$ cat src/rtl/lvds_tx_arbiter.sv
// Two-requester, burst-based round-robin arbiter in front of the LVDS transmit
// enqueue port. A grant is held until the current burst ends, so a producer's
// words stay contiguous on the serial link. Grant-side outputs are decoded
// combinationally from the registered state, so data, enable and ready pass
// straight through to and from the transmitter.
//
// Handshake: a word moves on a cycle where EN and RDY are both 1. RDY_reqN_put
// may be 1 only while requester N holds the grant, and it follows RDY_tx_put.
// A producer may raise EN_reqN_put only in a cycle where it sees RDY_reqN_put
// high. reqN_valid means "I have a word pending" and may be raised before RDY.
// reqN_last qualifies the word carried by that same transfer.
module lvds_tx_arbiter #(
  parameter int DATA_W    = 32,
  parameter int MAX_BURST = 16
) (
  input  logic              CLK,
  input  logic              RST_N,
  input  logic              req0_valid,
  input  logic [DATA_W-1:0] req0_put,
  input  logic              req0_last,
  input  logic              EN_req0_put,
  output logic              RDY_req0_put,
  input  logic              req1_valid,
  input  logic [DATA_W-1:0] req1_put,
  input  logic              req1_last,
  input  logic              EN_req1_put,
  output logic              RDY_req1_put,
  output logic [DATA_W-1:0] tx_put,
  output logic              EN_tx_put,
  input  logic              RDY_tx_put,
  output logic [1:0]        grant,
  output logic              proto_err,
  output logic [1:0]        dbg_state,
  output logic              dbg_ptr,
  output logic [7:0]        dbg_burst_cnt
);

  typedef enum logic [1:0] {
    IDLE = 2'd0,
    GNT0 = 2'd1,
    GNT1 = 2'd2
  } state_e;

  // Count value at which the next transfer is the last one a grant allows.
  localparam logic [7:0] LAST_CNT = 8'(MAX_BURST - 1);

  state_e     state_q, state_d;
  logic       ptr_q, ptr_d;
  logic [7:0] burst_cnt_q, burst_cnt_d;
  logic       proto_err_q, proto_err_d;

  logic       xfer;
  logic       cur_valid;
  logic       cur_last;
  logic       end_of_burst;

  // Preferred requester p wins if valid, otherwise the other one, else nobody.
  function automatic state_e sel_grant(input logic p, input logic v0, input logic v1);
    logic vp;
    logic vo;
    vp = p ? v1 : v0;
    vo = p ? v0 : v1;
    if (vp)      sel_grant = p ? GNT1 : GNT0;
    else if (vo) sel_grant = p ? GNT0 : GNT1;
    else         sel_grant = IDLE;
  endfunction

  // Grant-side datapath: steer the granted requester to the transmitter.
  always_comb begin
    grant        = 2'b00;
    RDY_req0_put = 1'b0;
    RDY_req1_put = 1'b0;
    EN_tx_put    = 1'b0;
    tx_put       = '0;
    cur_valid    = 1'b0;
    cur_last     = 1'b0;
    case (state_q)
      GNT0: begin
        grant        = 2'b01;
        RDY_req0_put = RDY_tx_put;
        EN_tx_put    = EN_req0_put;
        tx_put       = req0_put;
        cur_valid    = req0_valid;
        cur_last     = req0_last;
      end
      GNT1: begin
        grant        = 2'b10;
        RDY_req1_put = RDY_tx_put;
        EN_tx_put    = EN_req1_put;
        tx_put       = req1_put;
        cur_valid    = req1_valid;
        cur_last     = req1_last;
      end
      default: begin
        grant = 2'b00;
      end
    endcase
    xfer = EN_tx_put & RDY_tx_put;
  end

  // Next-state logic: burst accounting, end-of-burst detection and handover.
  always_comb begin
    state_d      = state_q;
    ptr_d        = ptr_q;
    burst_cnt_d  = burst_cnt_q;
    end_of_burst = 1'b0;
    // Sticky protocol monitor: EN without RDY, or both producers enabling at once.
    proto_err_d  = proto_err_q
                 | (EN_req0_put & ~RDY_req0_put)
                 | (EN_req1_put & ~RDY_req1_put)
                 | (EN_req0_put & EN_req1_put);
    case (state_q)
      IDLE: begin
        burst_cnt_d = 8'd0;
        state_d     = sel_grant(ptr_q, req0_valid, req1_valid);
      end
      GNT0, GNT1: begin
        // A stalled transmitter never ends a burst unless the owner walks away.
        end_of_burst = (xfer & (cur_last | (burst_cnt_q == LAST_CNT)))
                     | (~xfer & ~cur_valid);
        if (end_of_burst) begin
          ptr_d       = (state_q == GNT0);
          burst_cnt_d = 8'd0;
          state_d     = sel_grant(state_q == GNT0, req0_valid, req1_valid);
        end else if (xfer) begin
          burst_cnt_d = burst_cnt_q + 8'd1;
        end
      end
      default: begin
        state_d     = IDLE;
        burst_cnt_d = 8'd0;
      end
    endcase
  end

  // State registers; reset aborts any burst in flight immediately.
  always_ff @(posedge CLK or negedge RST_N) begin
    if (!RST_N) begin
      state_q     <= IDLE;
      ptr_q       <= 1'b0;
      burst_cnt_q <= 8'd0;
      proto_err_q <= 1'b0;
    end else begin
      state_q     <= state_d;
      ptr_q       <= ptr_d;
      burst_cnt_q <= burst_cnt_d;
      proto_err_q <= proto_err_d;
    end
  end

  assign proto_err     = proto_err_q;
  assign dbg_state     = state_q;
  assign dbg_ptr       = ptr_q;
  assign dbg_burst_cnt = burst_cnt_q;

endmodule

$ cat config.mk
export PLATFORM = ihp-sg13g2
export DESIGN_NAME = lvds_tx_arbiter
export DESIGN_NICKNAME = d
export VERILOG_FILES = /design/src/rtl/lvds_tx_arbiter.sv
export SDC_FILE = /design/constraint.sdc
export NUM_CORES = 1
export LEC_CHECK = 0
export BUFFER_PORTS_ARGS = -buffer_cell sg13g2_buf_4
export CAP_MARGIN = 20
export CORE_MARGIN = 20
export CORE_UTILIZATION = 38
export DETAILED_ROUTE_END_ITERATION = 12
export PLACE_DENSITY_LB_ADDON = 0.08
export SETUP_SLACK_MARGIN = 0.15
export SYNTH_ARGS = -nofsm -noshare
export SYNTH_HDL_FRONTEND = slang
export SYNTH_SLANG_ARGS = --single-unit
$ cat constraint.sdc
create_clock -name CLK -period 1.55 [get_ports CLK]
set_input_delay 0.0775 -clock CLK [delete_from_list [all_inputs] [get_ports CLK]]
set_output_delay 0.0775 -clock CLK [all_outputs]
set_load 0.01 [all_outputs]
# == Word-level counts from Yosys, hierarchy flattened ==
# Index checks and enable logic that the tools add are counted.
# word_totals
regBits,12
elab_cells,52
inputBits,73
output_inout_bits,49
# op_classes
muxes,24
addsub,1
n_bitwise,15
reduce_logical,3
eq_ne,5
# ops
operator,count
one-hot mux 32 bit (2 select lines),1
two-way mux 8 bit,3
two-way mux 2 bit,9
"adder 8 x 1 -> 8 bit, second input constant",1
"equality test 8 x 4 -> 1 bit, second input constant",1
one-hot mux 2 bit (2 select lines),2
bitwise AND 1 bit,6
two-way mux 1 bit,6
one-hot mux 1 bit (2 select lines),3
OR 1 bit,5
NOT 1 bit,4
"!= test 3 bit, second input constant",1
"equality test 2 x 1 -> 1 bit, second input constant",1
"equality test 2 bit, second input constant",1
logical NOT 2 bit,1
"!= test 2 bit, second input constant",1
AND reduction 2 bit,1
OR reduction 2 bit,1

# == Logic depth before layout (Yosys ltp) ==
# depth
depth_word,8
depth_mapped,8
mapped_depth_nobuf,5

# == Least setup slack after synthesis ==
# No wires, ideal clock.
# synth_timing
path_kind,reg-to-reg
from,register state_q[0] (netlist: dbg_state[0])
to,register state_q[1] (netlist: dbg_state[1])
required_ps,1424
setup_time_ps,126
period_less_slack_ps,1152
slack_ps,398
n_path_buf,2
t_arrival_ps,1026
stages_incl_launch_ff,8
cell_sequence,dfrbpq_1 > buf_16 > nand3b_1 > a21o_2 > a22oi_1 > buf_4 > nand3_1 > o21ai_1
# synth_between
elab_chain_cells,7
elab_cells_between_ends,23
cone_classes,eq/ne (3); mux (11); bitwise (7); reduce/logical (2)
# synth_rtl
element,line_no,source
start: declaration,47,"state_e state_q, state_d;"
start signal: assignment,144,state_q <= state_d;
equality test 2 bit / equality test 2 x 1 -> 1 bit (equally long branches),"77, 112, 124",
one-hot mux 1 bit (2 select lines),77,case (state_q)
bitwise AND 1 bit,98,xfer = EN_tx_put & RDY_tx_put;
NOT 1 bit,120,| (~xfer & ~cur_valid);
bitwise AND 1 bit,120,
OR 1 bit,120,
!= test 2 bit (no line),n/a,
# Several ways; a longest one is shown, not always the timed one. The select of a mux whose other input is x is not followed.
# A chain may end at the register's enable or synchronous reset.

# == Worst setup path after layout ==
# layout_timing
from,register state_q[1] (netlist: dbg_state[1])
to,output tx_put[13]
# layout_between
elab_chain_cells,2
elab_cells_between_ends,3
cone_classes,eq/ne (2); mux (1)
# layout_rtl
element,line_no,source
equality test 2 bit / equality test 2 x 1 -> 1 bit (equally long branches),77,
one-hot mux 32 bit (2 select lines) (*),77,
end: declaration,28,"output logic [DATA_W-1:0] tx_put,"
# Every way passes the cells marked *; elsewhere a longest branch is shown, timed or not.

==> summary.md <==
| Metric | Value |
|---|---|
| Status | complete, no violations |
| Die height | 111 um |
| Number of max-cap violations | 0 |
| Min Tclk post-route | 1.30 ns |
| GR Util All Layers | 8.75% |
| FF-to-FF setup slack | 0.30 ns |
| Lkg Pwr | 86.1 nW |
| Total negative slack | 0 ns |
| CTS sink cnt | 12 |
| Total CTS buffers | 3 |
| Most used DFF post-synth | dfrbpq_1 |
| Area leader, netlist | dfrbpq_1 |
| Mean post-synth cell area | 12.4 um2 |
| Core Area | 0.00450 mm2 |
| Slowest-stage cell, CP | dfrbpq_1 |
| Clk root buf | buf_4 |
| Synth top cells by count | inv_1, a22oi_1, dfrbpq_1 |
| CP Class | flip-flop to output port |
| Sequential share of power | 24.2% |
| Fmax | 767 MHz |
| Buf/Inv on CP | 6 |
| Synthesized cell area | 0.00190 mm2 |
| VDD IR max | 0.00712 V |
| Kind of start point of the critical path | flip-flop |
| Slew Limit Headroom | 91.0% |
| Placed insts | 278 |
| Routed vias/inst | 5.26 |
| Crit-path most repeated cell | buf_2 |
| NetSw | 815 uW |
| Worst-path clk slew | 0.05 ns |
| Largest net degree at the start of global routing | 9 |
| Seq/Total Area, Yosys | 31.0% |
| Port bufs | 121 |
| Max-fanout violation count | 0 |
| Clock power frac | 6.4% |
| ANT nets after route | 0 |
| DR iter-0 viols | 94 |
| Tap Cells | 0 |
| Drt total wl | 7.94 mm |
| Critical path cell sequence | buf_2 -> nor2b_1 -> buf_2 -> buf_2 -> buf_2 -> a22oi_1 -> inv_1 -> buf_4 |
| H-tree levels | 1 |
| Share of layout cells above drive strength 1 | 46.9% |
| Gp weighted congestion | 0.644 |
| Setup Skew | 0.00125 ns |
| Die X | 111 um |
| CP arrival | 1.23 ns |
| Antenna cells | 0 |
| Yosys warnings | 1 |
| Final Hold Viols | 0 |
| Internal power | 1.34 mW |
| Post-synth net total | 226 |
| RSZ-0062 raised after global routing | yes |
| Gate Count Post-Synth | 153 |
| CTS max path bufs | 2 |
| Non-filler cells, final | 286 |
| Logic pwr share | 69.5% |
| PD cells | 584 mW/mm2 |
| Worst Hold Class | input port to flip-flop |
| Worst-Skew Late Latency | 0.17 ns |
| Count of state elements after synthesis | 12 |
| Initial antenna violation count | 0 |
| Final setup violation count | 0 |
| Synth area leaders | dfrbpq_1, a22oi_1, inv_1, a21oi_1, o21ai_1 |
| TritonCTS clock tree | built |
| WL/cell | 27.8 um |
| Post-synth cell types | 28 |
| FP Rows | 17 |
| Hold buffer count at cts | 0 |
| Crit. End Element | output port |
| Period utilization | 84.2% |
| DRC | 0 |
| GRT overflow | 0 |
| Initial Utilization | 42.2% |
| Fin. max-slew vios | 0 |
| Number of global-route vias before repair | 1449 |
| Switching Share | 37.8% |
| CP required | 1.47 ns |
| Routed via count | 1504 |
| Final net count | 361 |
| Top-area cell type share of the netlist area | 31.0% |
| Area delta synth->final | 94.7% |
| Cell family contributing the most delay on the critical path | buffers and inverters |
| # IOs | 122 |
| Post-DP HPWL | 7.03 mm |
| CP peak stage delay | 0.22 ns |
| CP max FO | 6 |
| Final core utilization | 82.2% |
| First-pass GRT wire length | 11.3 mm |
| DRT Pass-1 Iters | 4 |
| Die area | 0.0123 mm2 |
| Most common cell in the synthesized netlist | inv_1 |
| Worst-margin pin slew | 0.226 ns |
## through the flow
step	setup WS [ns]	area (um2)	hold WS (ns)	power, mW
2_1_floorplan	0.398	1900	0.175	1.23
3_3_place_gp	0.296	3610	0.269	1.94
3_5_place_dp	0.238	3610	0.270	1.97
4_1_cts	0.169	3660	0.0876	2.12
5_1_grt	0.142	3700	0.0938	2.28
6_report	0.246	3700	0.0865	2.16
## placed cells by master (no fill, tap or decap)
master	Yosys	layout
a21o_1	1	1
a21o_2	1	1
a21oi_1	8	8
a221oi_1	1	1
a22oi_1	34	34
and2_1	2	2
and4_2	1	1
buf_1	6	14
buf_2	0	6
buf_4	3	124
dfrbpq_1	12	12
inv_1	37	37
nand2_1	9	9
nand2b_1	1	1
nand3_1	5	5
nand3b_1	3	3
nand4_1	1	1
nor2_1	6	6
nor2b_1	3	3
nor2b_2	1	1
nor3_1	1	1
nor4_1	1	1
nor4_2	1	1
o21ai_1	8	8
or3_1	2	2
xnor2_1	2	2
xor2_1	1	1
## power groups by stage
stage / sequential (mW) / combinational (mW) / clock, mW
after floorplan: 0.536 / 0.697 / 0
after global placement: 0.525 / 1.42 / 0
after detailed placement: 0.527 / 1.45 / 0
after CTS: 0.522 / 1.46 / 0.138
after global routing: 0.528 / 1.61 / 0.146
final: 0.521 / 1.50 / 0.138
## cell families (layout without fill, tap and decap cells)
family	count (synthesis)	after routing	share of synthesized area [%]
AND/OR/NAND/NOR	37	37	18.6
flip-flops	12	12	31.0
AO/OA/AOI/OAI	53	53	29.3
buffers and inverters	48	181	18.8
XOR/XNOR	3	3	2.29
## tightest hold or removal path, delay by kind of cell
| family | cells | cell delay (ns) |
|---|---|---|
| buffers and inverters | 2 | 0.09 |
| AO/OA/AOI/OAI | 1 | 0.06 |
## sequential cells by signal (all words and copies together), names as in the netlist
name / count
dbg_state: 2
dbg_ptr: 1
dbg_burst_cnt: 8
proto_err: 1
## metal layers
metal / routed length, um / track usage [%] / vias up
Metal5: 0 / 0 / -
Metal4: 190 / 0 / 0
Metal3: 2970 / 11.5 / 34
Metal2: 4780 / 25.4 / 671
Metal1: - / - / 799
## what timing repair did
item                                    in CTS  in global routing
endpoints found under the setup margin      13                 18
setup buffers                                0                  5
pin swaps                                    0                  1
resized for setup                            4                  2
## final timing paths
check | from | endpoint | cells past startpoint
setup / recovery | dbg_state[1]$_DFFE_PN0P_ | tx_put[13] | 8
hold / removal | EN_req1_put | proto_err$_DFF_PN0_ | 3
setup reg to reg | dbg_state[0]$_DFFE_PN0P_ | dbg_burst_cnt[5]$_DFFE_PN0P_ | 6
hold reg to reg | proto_err$_DFF_PN0_ | proto_err$_DFF_PN0_ | 2
max in group asynchronous | RST_N | dbg_state[0]$_DFFE_PN0P_ | 2
min in group asynchronous | RST_N | dbg_ptr$_DFFE_PN0P_ | 1
## cell type report
| type | instances | area (um2) |
|---|---|---|
| inverters | 37 | 201 |
| multi-input cells | 93 | 954 |
| clock buffers | 3 | 43.5 |
| flip-flops and latches | 12 | 588 |
| fillers | 216 | 804 |
| repair buffers | 141 | 1910 |
No activity file was read; power rests on OpenSTA's default activity.
